==> config.mk <==
export PLATFORM = asap7
export DESIGN_NAME = pc_register_unit
export DESIGN_NICKNAME = d
export VERILOG_FILES = /design/src/rtl/pc_unit_pkg.sv /design/src/rtl/pc_branch_cond.sv /design/src/rtl/pc_register_unit.sv
export SDC_FILE = /design/constraint.sdc
export NUM_CORES = 1
export LEC_CHECK = 0
export ABC_AREA = 1
export BUFFER_PORTS_ARGS = -buffer_cell BUFx2_ASAP7_75t_R
export CORE_MARGIN = 0.5
export CORE_UTILIZATION = 25
export CORNER = TC
export CTS_BUF_LIST = BUFx8_ASAP7_75t_R
export DETAILED_ROUTE_END_ITERATION = 8
export SLEW_MARGIN = 40
export SYNTH_ARGS = -nofsm -noshare
export SYNTH_HDL_FRONTEND = slang
export SYNTH_SLANG_ARGS = --single-unit
==> constraint.sdc <==
# times in ps, capacitances in fF
create_clock -name clk -period 320 [get_ports clk]
set_input_delay 32 -clock clk [delete_from_list [all_inputs] [get_ports clk]]
set_output_delay 32 -clock clk [all_outputs]
set_load 2 [all_outputs]
==> src/rtl/pc_unit_pkg.sv <==
// pc_unit_pkg
//   Definitions shared by the PC register stage and the control unit.
//   - branch_type_t : encodings carried on branchType
//   - RESET_PC_DEFAULT : default PC after reset
//   - EXC_* : exception vector addresses selected through the PC mux
package pc_unit_pkg;

   typedef enum logic [1:0] {
      BR_BEQ = 2'b00,
      BR_BNE = 2'b01,
      BR_BLE = 2'b10,
      BR_BGT = 2'b11
   } branch_type_t;

   localparam logic [31:0] RESET_PC_DEFAULT = 32'h0000_0000;

   localparam logic [31:0] EXC_VECTOR       = 32'h8000_0180;
   localparam logic [31:0] EXC_VECTOR_BOOT  = 32'hBFC0_0380;

endpackage

==> src/rtl/pc_branch_cond.sv <==
// pc_branch_cond
//   Combinational branch-condition evaluator, also used by the control unit.
//   Ports:
//     branchType : 00 beq, 01 bne, 10 ble, 11 bgt
//     zeroFlag   : ALU A == B
//     ltFlag     : ALU signed A < B
//     cond       : branch condition for the selected type
module pc_branch_cond
   import pc_unit_pkg::*;
(
   input  logic [1:0] branchType,
   input  logic       zeroFlag,
   input  logic       ltFlag,
   output logic       cond
);

   always_comb begin
      cond = 1'b0;
      case (branch_type_t'(branchType))
         BR_BEQ:  cond = zeroFlag;
         BR_BNE:  cond = !zeroFlag;
         BR_BLE:  cond = zeroFlag | ltFlag;
         BR_BGT:  cond = !(zeroFlag | ltFlag);
         default: cond = 1'b0;
      endcase
   end

endmodule

==> src/rtl/pc_register_unit.sv <==
// pc_register_unit
//   PC storage stage downstream of the PC-select mux. Holds PC and EPC,
//   a PC-write counter, and registered status pulses for the control unit.
//   Optional build macro: PC_ALIGN_CHECK_EN -- when defined, writes whose
//   target has muxPCOut[1:0] != 0 are suppressed and flagged on alignErr.
//   Ports:
//     clk, reset       : rising-edge clock, async active-high reset
//     muxPCOut         : next-PC candidate
//     ALUresult        : value captured into EPC on EPCWrite
//     PCWrite          : unconditional write request (wins over PCWriteCond)
//     PCWriteCond      : branch-conditional write request
//     branchType       : branch kind (see pc_unit_pkg)
//     zeroFlag, ltFlag : ALU flags for the branch condition
//     EPCWrite         : capture ALUresult into EPC
//     PCOut, EPCOut    : current PC and exception PC
//     branchTaken      : pulse, conditional write performed last cycle
//     pcUpdated        : pulse, PC written last cycle
//     alignErr         : pulse, write blocked for misalignment last cycle
//     pcWriteCount     : writes performed since reset, wraps
module pc_register_unit
   import pc_unit_pkg::*;
#(
   parameter logic [31:0] RESET_PC = RESET_PC_DEFAULT,
   parameter int unsigned CNT_W    = 32
) (
   input  logic             clk,
   input  logic             reset,
   input  logic [31:0]      muxPCOut,
   input  logic [31:0]      ALUresult,
   input  logic             PCWrite,
   input  logic             PCWriteCond,
   input  logic [1:0]       branchType,
   input  logic             zeroFlag,
   input  logic             ltFlag,
   input  logic             EPCWrite,
   output logic [31:0]      PCOut,
   output logic [31:0]      EPCOut,
   output logic             branchTaken,
   output logic             pcUpdated,
   output logic             alignErr,
   output logic [CNT_W-1:0] pcWriteCount
);

   logic cond;
   logic misaligned;
   logic wr_req;
   logic blocked;
   logic wr_en;

   pc_branch_cond u_branch_cond (
      .branchType (branchType),
      .zeroFlag   (zeroFlag),
      .ltFlag     (ltFlag),
      .cond       (cond)
   );

`ifdef PC_ALIGN_CHECK_EN
   assign misaligned = (muxPCOut[1:0] != 2'b00);
`else
   assign misaligned = 1'b0;
`endif

   assign wr_req  = PCWrite | (PCWriteCond & cond);
   assign blocked = wr_req & misaligned;
   assign wr_en   = wr_req & !blocked;

   always_ff @(posedge clk or posedge reset) begin
      if (reset) begin
         PCOut        <= RESET_PC;
         EPCOut       <= '0;
         branchTaken  <= 1'b0;
         pcUpdated    <= 1'b0;
         alignErr     <= 1'b0;
         pcWriteCount <= '0;
      end else begin
         if (wr_en) begin
            PCOut        <= muxPCOut;
            pcWriteCount <= pcWriteCount + CNT_W'(1);
         end
         if (EPCWrite) begin
            EPCOut <= ALUresult;
         end
         // Only a write that came from the conditional path counts as taken.
         branchTaken <= wr_en & !PCWrite & PCWriteCond;
         pcUpdated   <= wr_en;
         alignErr    <= blocked;
      end
   end

endmodule

* After elaboration in Yosys (flattened, before gate mapping)
Cells that the tools add are included.
** Storage, ports and cells
- Register bits :: 98
- Bits in latches :: 0
- RAM bits :: 0
- Bits in read-only memories :: 0
- Bits of input ports :: 73
- Memories kept :: 0
** Cells by class
- Add/sub/neg operators :: 1
- $mul :: 0
- Divide/modulo/power cells :: 0
- Magnitude comparators :: 0
- Equality and inequality tests :: 3
- Shifts and indexed selects :: 0
- Muxes and demuxes :: 1
- Bitwise gates (word level) :: 5
- Reductions and logical operators :: 4
** Operators with widths (number)
- 32-bit by 1-bit adder with 32-bit output, second input constant :: 1
- 2-bit == test, second input constant :: 2
- 1-bit one-hot mux with 4 select lines :: 1
- 1-bit bitwise AND :: 3
- 1-bit logical NOT :: 3
- 2-bit by 1-bit == test with 1-bit output, second input constant :: 1
- 2-bit logical NOT :: 1
- 1-bit OR :: 2

* Logic depth before layout (Yosys ltp)
Gate-level depths: netlist of run 1.
- Depth in word-level cells :: 7
- Mapped depth :: 8
- Mapped depth without buffers :: 8

* Hierarchy
Synthesis of run 1 repeated with hierarchy kept, for this count alone.
** Unflattened totals
- Cells, all modules :: 519
- Area total of the unflattened synthesis :: 73.221 µm²
** By module, submodules not included
- pc_register_unit :: times used 1, cells an instance 516, area an instance 72.885 µm², seq. area each 37.150 µm²
- pc_branch_cond :: times used 1, cells an instance 3, area an instance 0.335 µm², seq. area each 0.000 µm²

* Least setup slack after synthesis of run 1
Ideal clock, no wire load.
- Path type :: flip-flop to flip-flop
- Start :: register pcWriteCount[1]
- End :: register pcWriteCount[17]
- Library setup time :: 18.9 ps
- Data arrival time :: 234.7 ps
- Required time :: 301.1 ps
- Setup slack :: 66.4 ps
- Cell stages (with the launch flop) :: 7
- Buffers on the path :: 0
- Cells stage by stage :: DFFASRHQNx1 -> NOR2x2 -> NAND2x2 -> NOR2x1 -> NAND3x1 -> NOR2x1 -> XOR2x2
** On the way
- Longest elaborated chain between the ends :: 1
** Ends and longest elaborated chain
- start: declaration :: RTL line pc_register_unit.sv:41 : output logic [CNT_W-1:0] pcWriteCount
- start signal: assignment :: RTL line pc_register_unit.sv:78 : pcWriteCount <= pcWriteCount + CNT_W'(1);
- 32-bit by 1-bit adder with 32-bit output :: RTL line pc_register_unit.sv:78
No other way between the ends.
A chain may end at the register's enable or synchronous reset.

* Worst setup path in the final report of run 1
- Start :: register pcWriteCount[1]
- End :: register pcWriteCount[9]
The elaborated chain is that of the path after synthesis.

==> out/qor.yml, run 1 <==
status: "finished with violations"
failed_checks: "hold timing"
worstSkewPairLatency_ps: 56
synth.distinct_cells: 21
fp.dieArea_sq_um: 346
cts_tree: "built"
drt_iter0_drc: 96
via_per_inst: 5.49
ys_top_cells_by_area: "DFFASRHQNx1, NOR2x1, NAND2x1, AO21x1, INVx1"
num_antenna_cells: 0
rsz0062_at_grt: "false"
root_buffer: "BUFx8"
wl_um: 1680
pwr_density_cell_nw_per_um2: 11000
synth_ff_type: "DFFASRHQNx1"
ant_nets: 0
cp_data_arrival_time_ps: 309
ys_seq_area_share_pct: 48.0
cpMaxStageDelayCell: "DFFASRHQNx1"
power_leakage_nw: 67.5
holdCritPathClass: "input port to asynchronous set/reset pin"
dp_hpwl_um: 1310
drt-pass1-iter-count: 4
route.m4.wl_um: 183
clk_path_buf_depth: 2
required_ps: 359
rows: 65
max_cap_violations: 0
critPathLaunchType: "flip-flop"
overflow: 0
holdWs_ps: -4.34
synth_common_cells: "NOR2x1, INVx1, DFFASRHQNx1, NAND2x1, AO21x1"
wl_m3_um: 753
place_area_sq_um: 97.6
wl_per_cell_um: 1.60
slew_violations: 0
clock_skew_ps: 3.46
synth_top_area_share_pct: 48.0
setup.worst_path.class: "flip-flop to flip-flop"
cpPeakStageDelay_ps: 82
cts-buffers-inserted: 9
die_h_um: 18.6
path_max_fanout: 5
ir_worst_vdd_mv: 3.27
grt_start_max_net_pins: 47
cpMostUsedCell: "NOR2x1"
grt_usage_pct: 6.12
cp-end-kind: "flip-flop"
setup_viol: 0
layout_min_cycle_time_ps: 270
num_io_pins: 172
syn-mean-instance-area_sq_um: 0.134
core_area_sq_um: 308
htreeDepth: 3
fillers: 1517
fin_tns_setup_ps: 0
drc_errors: 0
syn_inst: 578
path_delay_family: "simple AND/OR/NAND/NOR gates"
path_cells: "NOR2x2 -> NAND2x2 -> NOR2x1 -> NAND2x1 -> NOR2x1 -> XOR2x2"
grt_pass1_wl_um: 2690
wl_m2_um: 687
finalHoldViolCount: 1
fin_crit_sh_pct: 84.3
area_delta_synth_final_pct: 35.3
post_cts_resized: 0
gp_congestion: 0.552
cts.clk_slew.worst_paths_ps: 20
synth_most_common_cell: "NOR2x1"
syn_area_sq_um: 77.5
tightest_slew_ps: 172
vias: 5758
drive_gt1_share_pct: 32.4
worst_slew_margin_rel_pct: 46.3
ys_seq_elements: 98
yosys.area.top_type: "DFFASRHQNx1"
path_buf_inv: 0
clock_sinks: 98
design_area_sq_um: 105
start_util_pct: 25.2
synth_warnings: 1
fin_nets: 986
fmax_mhz: 3710
io_buffer_count: 170
die_w_um: 18.6
grt_pass1_vias: 5588
ys_async_sr_fraction_pct: 100
area by class of cell:
class / count / area, sq um / share of cell area, %
Clock inverter: 5 / 0.452 / 0.431
Tap cell: 130 / 3.79 / 3.62
Clock buffer: 11 / 1.92 / 1.84
Inverter: 114 / 5.04 / 4.81
Timing Repair Buffer: 246 / 18.4 / 17.6
Multi-Input combinational cell: 345 / 33.7 / 32.1
Tie cell: 99 / 4.33 / 4.13
Sequential cell: 98 / 37.1 / 35.5
flip-flops by register name, summed over array words and instances (netlist names):
name / flops
EPCOut: 32
branchTaken: 1
PCOut: 32
pcWriteCount: 32
pcUpdated: 1
layer usage:
layer / GRT usage (%) / share of wire (%) / up-vias
M6: 0 / 0 / 0
M3: 11.6 / 45 / 333
M4: 2.97 / 11 / 92
M7: 0 / 0 / -
M2: 14.0 / 41 / 3051
M1: - / - / 2282
M5: 1.56 / 3.4 / 0
worst reg2reg max path, delay by kind of cell, from the launching register on:
kind / cells / stage delay [ps]
and+or+nand+nor: 5 / 134
DFF: 1 / 82
xor gates and xnor gates: 1 / 37
layout by cell type, fill, tap and decap left out, types with 13 or more instances in the layout:
| cell type | synthesis | final |
|---|---|---|
| NOR2x1 | 131 | 131 |
| TIEHIx1 | 1 | 98 |
| AO21x1 | 65 | 65 |
| NAND3x1 | 16 | 16 |
| INVx1 | 112 | 111 |
| OAI21x1 | 13 | 13 |
| NAND2x1 | 77 | 77 |
| XOR2x2 | 15 | 15 |
| BUFx2 | 12 | 236 |
| DFFASRHQNx1 | 98 | 98 |
what timing repair did:
action / in CTS / in global routing
hold buffers: 66 / 0
setup endpoints to repair: 0 / 0
setup buffers: 0 / 0
endpoints found under the hold margin: 65 / 0
worst paths after layout:
check                                                 start                           to  slack (ps)  cells after the start
worst max register to register  pcWriteCount[1]$_DFFE_PP0P_  pcWriteCount[9]$_DFFE_PP0P_          50                      6
worst min register to register  pcWriteCount[5]$_DFFE_PP0P_  pcWriteCount[5]$_DFFE_PP0P_          70                      1
worst min-delay path                                  reset       EPCOut[30]$_DFFE_PP0P_          -4                      2
min in group clk                              ALUresult[24]       EPCOut[24]$_DFFE_PP0P_           9                      3
max in group asynchronous                             reset        PCOut[19]$_DFFE_PP0P_         214                      3
worst max-delay path            pcWriteCount[1]$_DFFE_PP0P_  pcWriteCount[9]$_DFFE_PP0P_          50                      6
through the flow:
stage	cells	worst slack, ps	hold WS, ps	utilization [%]	power, mW
after CTS	1048	48.4	2.44	34.0	1.16
after global routing	1048	38.0	0.634	34.0	1.20
after floorplan	675	28.3	31.9	-	0.769
after detailed placement	966	52.3	53.2	31.7	0.892
after global placement	966	50.5	53.0	31.7	0.890
final	1048	50.1	-4.34	34.0	1.15
power breakdown:
group	internal [mW]	switching [mW]	total, mW
logic	0.189	0.267	0.457
registers	0.369	0.0678	0.437
clock network	0.125	0.132	0.257
total	0.683	0.467	1.15
logic make-up (layout without fill, tap and decap cells):
logic type,after synthesis,in the layout,synth area share (%)
other cells,2,99,0.113
simple gates,245,245,30.0
buf+inv,133,376,8.47
compound gates,85,85,10.4
flops,98,98,48.0
xor+xnor,15,15,3.11
Note: power is estimated with default switching activity, not from simulation.
==> run 2: changes to the inputs <==
==> constraint.sdc (replaced) <==
# times in ps, capacitances in fF
create_clock -name clk -period 265 [get_ports clk]
set_input_delay 26.5 -clock clk [delete_from_list [all_inputs] [get_ports clk]]
set_output_delay 26.5 -clock clk [all_outputs]
set_load 2 [all_outputs]
==> out/qor.yml, run 2 (same netlist as run 1, synthesis figures left out) <==
crit_end: "pcWriteCount[30]$_DFFE_PP0P_"
drt_iter0_drc: 134  # +40%
setup_viol: 0  # unchanged
clock_skew_ps: 3.20  # -0.267 ps
clock_sinks: 98  # unchanged
clk_path_buf_depth: 2  # unchanged
fp.dieArea_sq_um: 346  # unchanged
grt_pass1_vias: 5656  # +1.2%
setup.worst_path.class: "flip-flop to flip-flop"
reg2reg_from: "pcWriteCount[16]$_DFFE_PP0P_"
finalHoldViolCount: 0  # -1
num_antenna_cells: 0  # unchanged
fin_crit_sh_pct: 96.5  # +12 points
overflow: 0  # unchanged
worstReg2RegEnd: "pcWriteCount[30]$_DFFE_PP0P_"
critPathLaunchType: "flip-flop"
mostFrequentLayoutCell: "BUFx2"
required_ps: 306  # -54 ps
status: "finished clean"
root_buffer: "BUFx8"
grt_pass1_wl_um: 2720  # +1.3%
dp_hpwl_um: 1320  # +0.77%
area_delta_synth_final_pct: 38.0
pwr_density_cell_nw_per_um2: 13300  # +21%
reg.largest.list: "EPCOut x32, PCOut x32, pcWriteCount x32"
rows: 65  # unchanged
drc_errors: 0  # unchanged
wl_per_cell_um: 1.60  # -0.46%
drive_gt1_share_pct: 34.0  # +1.7 points
worst_slew_margin_rel_pct: 63.7  # +17 points
wl_um: 1710  # +1.7%
gp_congestion: 0.546  # -1.2%
die_w_um: 18.6  # unchanged
cts_tree: "built"
tightest_slew_ps: 116  # -55.8 ps
power_leakage_nw: 70.8  # +4.9%
io_buffer_count: 170  # unchanged
r2r_setup_slack_ps: 9  # -41 ps
fmax_mhz: 3910  # +5.6%
ir_worst_vdd_mv: 4.36  # +33%
layout_common_cells: "BUFx2, NOR2x1, INVx1"
fillers: 1549  # +2.1%
start_util_pct: 25.2  # unchanged
cpMaxStageDelayCell: "DFFASRHQNx1"
max_cap_violations: 0  # unchanged
cpMostUsedCell: "NAND2x1"
rsz0062_at_grt: "true"
slew_violations: 0  # unchanged
worstSetupStartpoint: "pcWriteCount[16]$_DFFE_PP0P_"
htreeDepth: 3  # unchanged
worstSkewPairLatency_ps: 56  # about the same
cp_data_arrival_time_ps: 296  # -13 ps
cts.clk_slew.worst_paths_ps: 20  # about the same
vias: 5813  # +0.96%
rr_worst_depth: 7  # +1
die_h_um: 18.6  # unchanged
via_per_inst: 5.43  # -1.2%
fin_nets: 1009  # +2.3%
ant_nets: 0  # unchanged
grt_usage_pct: 6.21  # +0.099 points
cpPeakStageDelay_ps: 76  # -6 ps
holdWs_ps: 4.40  # +8.73 ps
cp-end-kind: "flip-flop"
num_io_pins: 172  # unchanged
cts-buffers-inserted: 9  # unchanged
core_area_sq_um: 308  # unchanged
path_cells: "NOR2x1 -> NAND2x1 -> NOR2x1 -> AND2x2 -> NAND2x1 -> OAI21x1 -> NAND2x1"
layout_min_cycle_time_ps: 256  # -14.3 ps
drt-pass1-iter-count: 4  # unchanged
power.total_mw: 1.42  # +24%
holdCritPathClass: "input port to flip-flop"
grt_start_max_net_pins: 52  # +11%
path_max_fanout: 5  # unchanged
[run 2: worst min path at each step]
stage | startpoint | end | slack (ps) | cells after the start
global placement | PCWrite | branchTaken$_DFF_PP0_ | 46 | 2
CTS | ALUresult[6] | EPCOut[6]$_DFFE_PP0P_ | 2 | 3
detailed placement | PCWrite | branchTaken$_DFF_PP0_ | 46 | 2
finish | ALUresult[10] | EPCOut[10]$_DFFE_PP0P_ | 4 | 3
global route | ALUresult[0] | EPCOut[0]$_DFFE_PP0P_ | 0.5 | 3
floorplan | PCWrite | branchTaken$_DFF_PP0_ | 26 | 1
[run 2: final cells by class]
type / count / area, sq um / area share (%)
sequential: 98 / 37.1 / 34.7
timing repair buffer: 269 / 20.6 / 19.3
clock inverter: 6 / 0.510 / 0.477
tie: 99 / 4.33 / 4.05
tap: 130 / 3.79 / 3.55
multi-input combinational: 345 / 33.7 / 31.5
inverter: 114 / 5.04 / 4.72
clock buffer: 10 / 1.75 / 1.64
[run 2: power breakdown]
part | total [mW] | internal (mW) | switching, mW | leakage [nW]
Combinational | 0.604 | 0.263 | 0.341 | 50.8
Clock | 0.301 | 0.139 | 0.162 | 2.98
Sequential | 0.516 | 0.445 | 0.0710 | 17.1
[run 2: worst max-delay path: cells and delay by family, from the launching register on]
kind,cells,cell delay (ps)
flip-flops,1,76
AO/OA/AOI/OAI,1,13
AND/OR/NAND/NOR,6,149
[run 2: per-layer routing]
metal | vias up | GRT usage [%] | wire length (um)
M2 | 3092 | 14.6 | 709
M6 | 0 | 0 | 0
M4 | 88 | 2.73 | 166
M7 | - | 0 | 0
M5 | 0 | 1.80 | 64
M1 | 2328 | - | -
M3 | 305 | 11.5 | 769
[run 2: per-stage QoR]
stage	worst slack, ps	instances	area (sq um)	util [%]	TNS, ps
4_1_cts	4.71	1068	107	34.6	0
3_3_place_gp	-1.69	983	99.3	32.2	-1.69
3_5_place_dp	-1.82	983	99.3	32.2	-1.82
2_1_floorplan	11.4	675	81.7	-	0
6_report	9.36	1071	107	34.7	0
5_1_grt	-2.23	1071	107	34.7	-3.04
[run 2: timing repair]
| action | in CTS | in global routing |
|---|---|---|
| endpoints found under the hold margin | 95 | 1 |
| resized for setup | 0 | 1 |
| hold buffers | 68 | 1 |
| setup buffers | 1 | 2 |
| endpoints found under the setup margin | 1 | 4 |
| pin swaps | 0 | 1 |
==> run 3: changes to the inputs <==
--- a/config.mk
+++ b/config.mk
@@ -10,7 +10,7 @@
 export CORE_MARGIN = 0.5
 export CORE_UTILIZATION = 25
 export CORNER = TC
-export CTS_BUF_LIST = BUFx8_ASAP7_75t_R
+export CTS_BUF_LIST = BUFx4_ASAP7_75t_R
 export DETAILED_ROUTE_END_ITERATION = 8
 export SLEW_MARGIN = 40
 export SYNTH_ARGS = -nofsm -noshare
==> out/qor.yml, run 3 (same netlist as run 1, synthesis figures left out) <==
status: "finished clean"
htreeDepth: 3  # unchanged
setup_ws_ps: 7.41  # -1.94 ps
start_util_pct: 25.2  # unchanged
worst_slew_margin_rel_pct: 63.2  # -0.50 points
holdCritPathClass: "input port to flip-flop"
required_ps: 319  # +14 ps
ir_worst_vdd_mv: 3.55  # -19%
setup_viol: 0  # unchanged
path_max_fanout: 5  # unchanged
fp.dieArea_sq_um: 346  # unchanged
power.total_mw: 1.38  # -3.0%
tightest_slew_ps: 118  # +1.59 ps
clock_skew_ps: 4.67  # +1.48 ps
pwr-share-seq_pct: 37.3  # +1.0 points
clk_path_buf_depth: 2  # unchanged
drt_iter0_drc: 163  # +22%
reg.largest.list: "EPCOut x32, PCOut x32, pcWriteCount x32"
slew_violations: 0  # unchanged
rows: 65  # unchanged
cts-buffers-inserted: 9  # unchanged
io_buffer_count: 170  # unchanged
ant_nets: 0  # unchanged
r2r_setup_slack_ps: 7  # -2 ps
pwr-share-clk_pct: 17.2  # -4.0 points
fmax_mhz: 3880  # -0.75%
dp_slack_ps: -1.82  # unchanged
cp_data_arrival_time_ps: 312  # +15 ps
multiInputGateArea_sq_um: 33.8  # +0.17%
grt_pass1_vias: 6047  # +6.9%
pwr_density_cell_nw_per_um2: 12400  # -6.7%
fin_nets: 1076  # +6.6%
dp_hpwl_um: 1320  # unchanged
switching_share_pct: 41.9  # +1.5 points
wl_um: 1780  # +4.0%
finalHoldViolCount: 0  # unchanged
post-route-util_pct: 36.1  # +1.4 points
rsz0062_at_grt: "true"
grt_pass1_wl_um: 2850  # +4.8%
cts_tree: "built"
power_leakage_nw: 74.3  # +4.9%
layout_min_cycle_time_ps: 258  # +1.94 ps
area_delta_synth_final_pct: 43.5
regArea_sq_um: 37.1  # unchanged
internal_power_mw: 0.801  # -5.5%
cts.clk_slew.worst_paths_ps: 32  # +12 ps
num_io_pins: 172  # unchanged
layout_common_cells: "BUFx2, NOR2x1, INVx1"
die_w_um: 18.6  # unchanged
clock_sinks: 98  # unchanged
wl_per_cell_um: 1.56  # -2.1%
drt-pass1-iter-count: 4  # unchanged
max_cap_violations: 0  # unchanged
cp-end-kind: "flip-flop"
drive_gt1_share_pct: 38.6  # +4.6 points
grt_start_max_net_pins: 52  # unchanged
design_area_sq_um: 111  # +4.0%
switching_power_mw: 0.577  # +0.66%
root_buffer: "BUFx4"
critPathLaunchType: "flip-flop"
fillers: 1541  # -0.52%
setup.worst_path.class: "flip-flop to flip-flop"
core_area_sq_um: 308  # unchanged
grt_usage_pct: 6.46  # +0.25 points
place_area_sq_um: 99.3  # unchanged
die_h_um: 18.6  # unchanged
drc_errors: 0  # unchanged
mostFrequentLayoutCell: "BUFx2"
worstSkewPairLatency_ps: 68  # +12 ps
vias: 6165  # +6.1%
p_comb_share_pct: 45.5  # +3.0 points
num_antenna_cells: 0  # unchanged
gp_congestion: 0.546  # unchanged
via_per_inst: 5.42  # -0.19%
overflow: 0  # unchanged
fin_crit_sh_pct: 97.2  # +0.73 points
==> run 3: cell types whose count changed in the layout (fill, tap and decap cells not counted), moves of 2 or more <==
cell / previous run / this run
BUFx2: 239 / 305
BUFx4: 0 / 10
BUFx8: 10 / 0
NOR2x1: 131 / 129
NOR2x2: 2 / 4
==> run 3: repair_timing <==
item                                    CTS  global route
endpoints found under the hold margin    95             1
setup buffers                             1             3
endpoints found under the setup margin    2             6
hold buffers                            134             1
gates resized for setup                   0             2
pin swaps                                 0             1
==> run 3: cell type report <==
type | instances | area share, %
timing repair buffer | 336 | 23.0
multi-input combinational | 345 | 30.4
tie | 99 | 3.90
sequential | 98 | 33.4
inverter | 114 | 4.54
clock inverter | 6 | 0.472
clock buffer | 10 | 0.918
tap | 130 | 3.41
==> run 3: power groups by stage <==
| stage | Sequential [mW] | Combinational, mW | Clock (mW) |
|---|---|---|---|
| after detailed placement | 0.527 | 0.586 | 0 |
| after floorplan | 0.528 | 0.401 | 0 |
| after global routing | 0.520 | 0.665 | 0.259 |
| after CTS | 0.515 | 0.623 | 0.247 |
| final | 0.514 | 0.628 | 0.237 |
| after global placement | 0.526 | 0.585 | 0 |
==> run 3: metal layers <==
layer | up-vias | wire length [um] | global-route usage (%) | share of wire [%]
M7 | - | 0 | 0 | 0
M2 | 3298 | 719 | 14.9 | 40
M6 | 0 | 0 | 0 | 0
M1 | 2462 | - | - | -
M4 | 91 | 169 | 2.72 | 9.5
M3 | 314 | 820 | 12.3 | 46
M5 | 0 | 68 | 1.86 | 3.8
==> run 3: worst max-delay path: stages (launching register included) <==
cell         delay, ps
DFFASRHQNx1         79
NOR2x1              34
NAND2x1             28
NOR2x1              32
AND2x2              32
NAND2x1             12
OAI21x1             13
NAND2x1             12
==> run 3: worst paths after layout <==
path | startpoint | end | depth (start not counted)
max reg2reg | pcWriteCount[16]$_DFFE_PP0P_ | pcWriteCount[30]$_DFFE_PP0P_ | 7
min | branchType[0] | branchTaken$_DFF_PP0_ | 5
min reg2reg | EPCOut[17]$_DFFE_PP0P_ | EPCOut[17]$_DFFE_PP0P_ | 2
min in group asynchronous | reset | EPCOut[30]$_DFFE_PP0P_ | 4
max in group asynchronous | reset | pcWriteCount[30]$_DFFE_PP0P_ | 5
max | pcWriteCount[16]$_DFFE_PP0P_ | pcWriteCount[30]$_DFFE_PP0P_ | 7
==> run 3: stage by stage <==
stage / instances / TNS, ps / hold WS [ps]
2_1_floorplan: 675 / 0 / 26.4
6_report: 1138 / 0 / 4.66
3_5_place_dp: 983 / -1.82 / 46.1
3_3_place_gp: 983 / -1.69 / 45.6
4_1_cts: 1134 / 0 / 1.39
5_1_grt: 1138 / -4.38 / 0.243
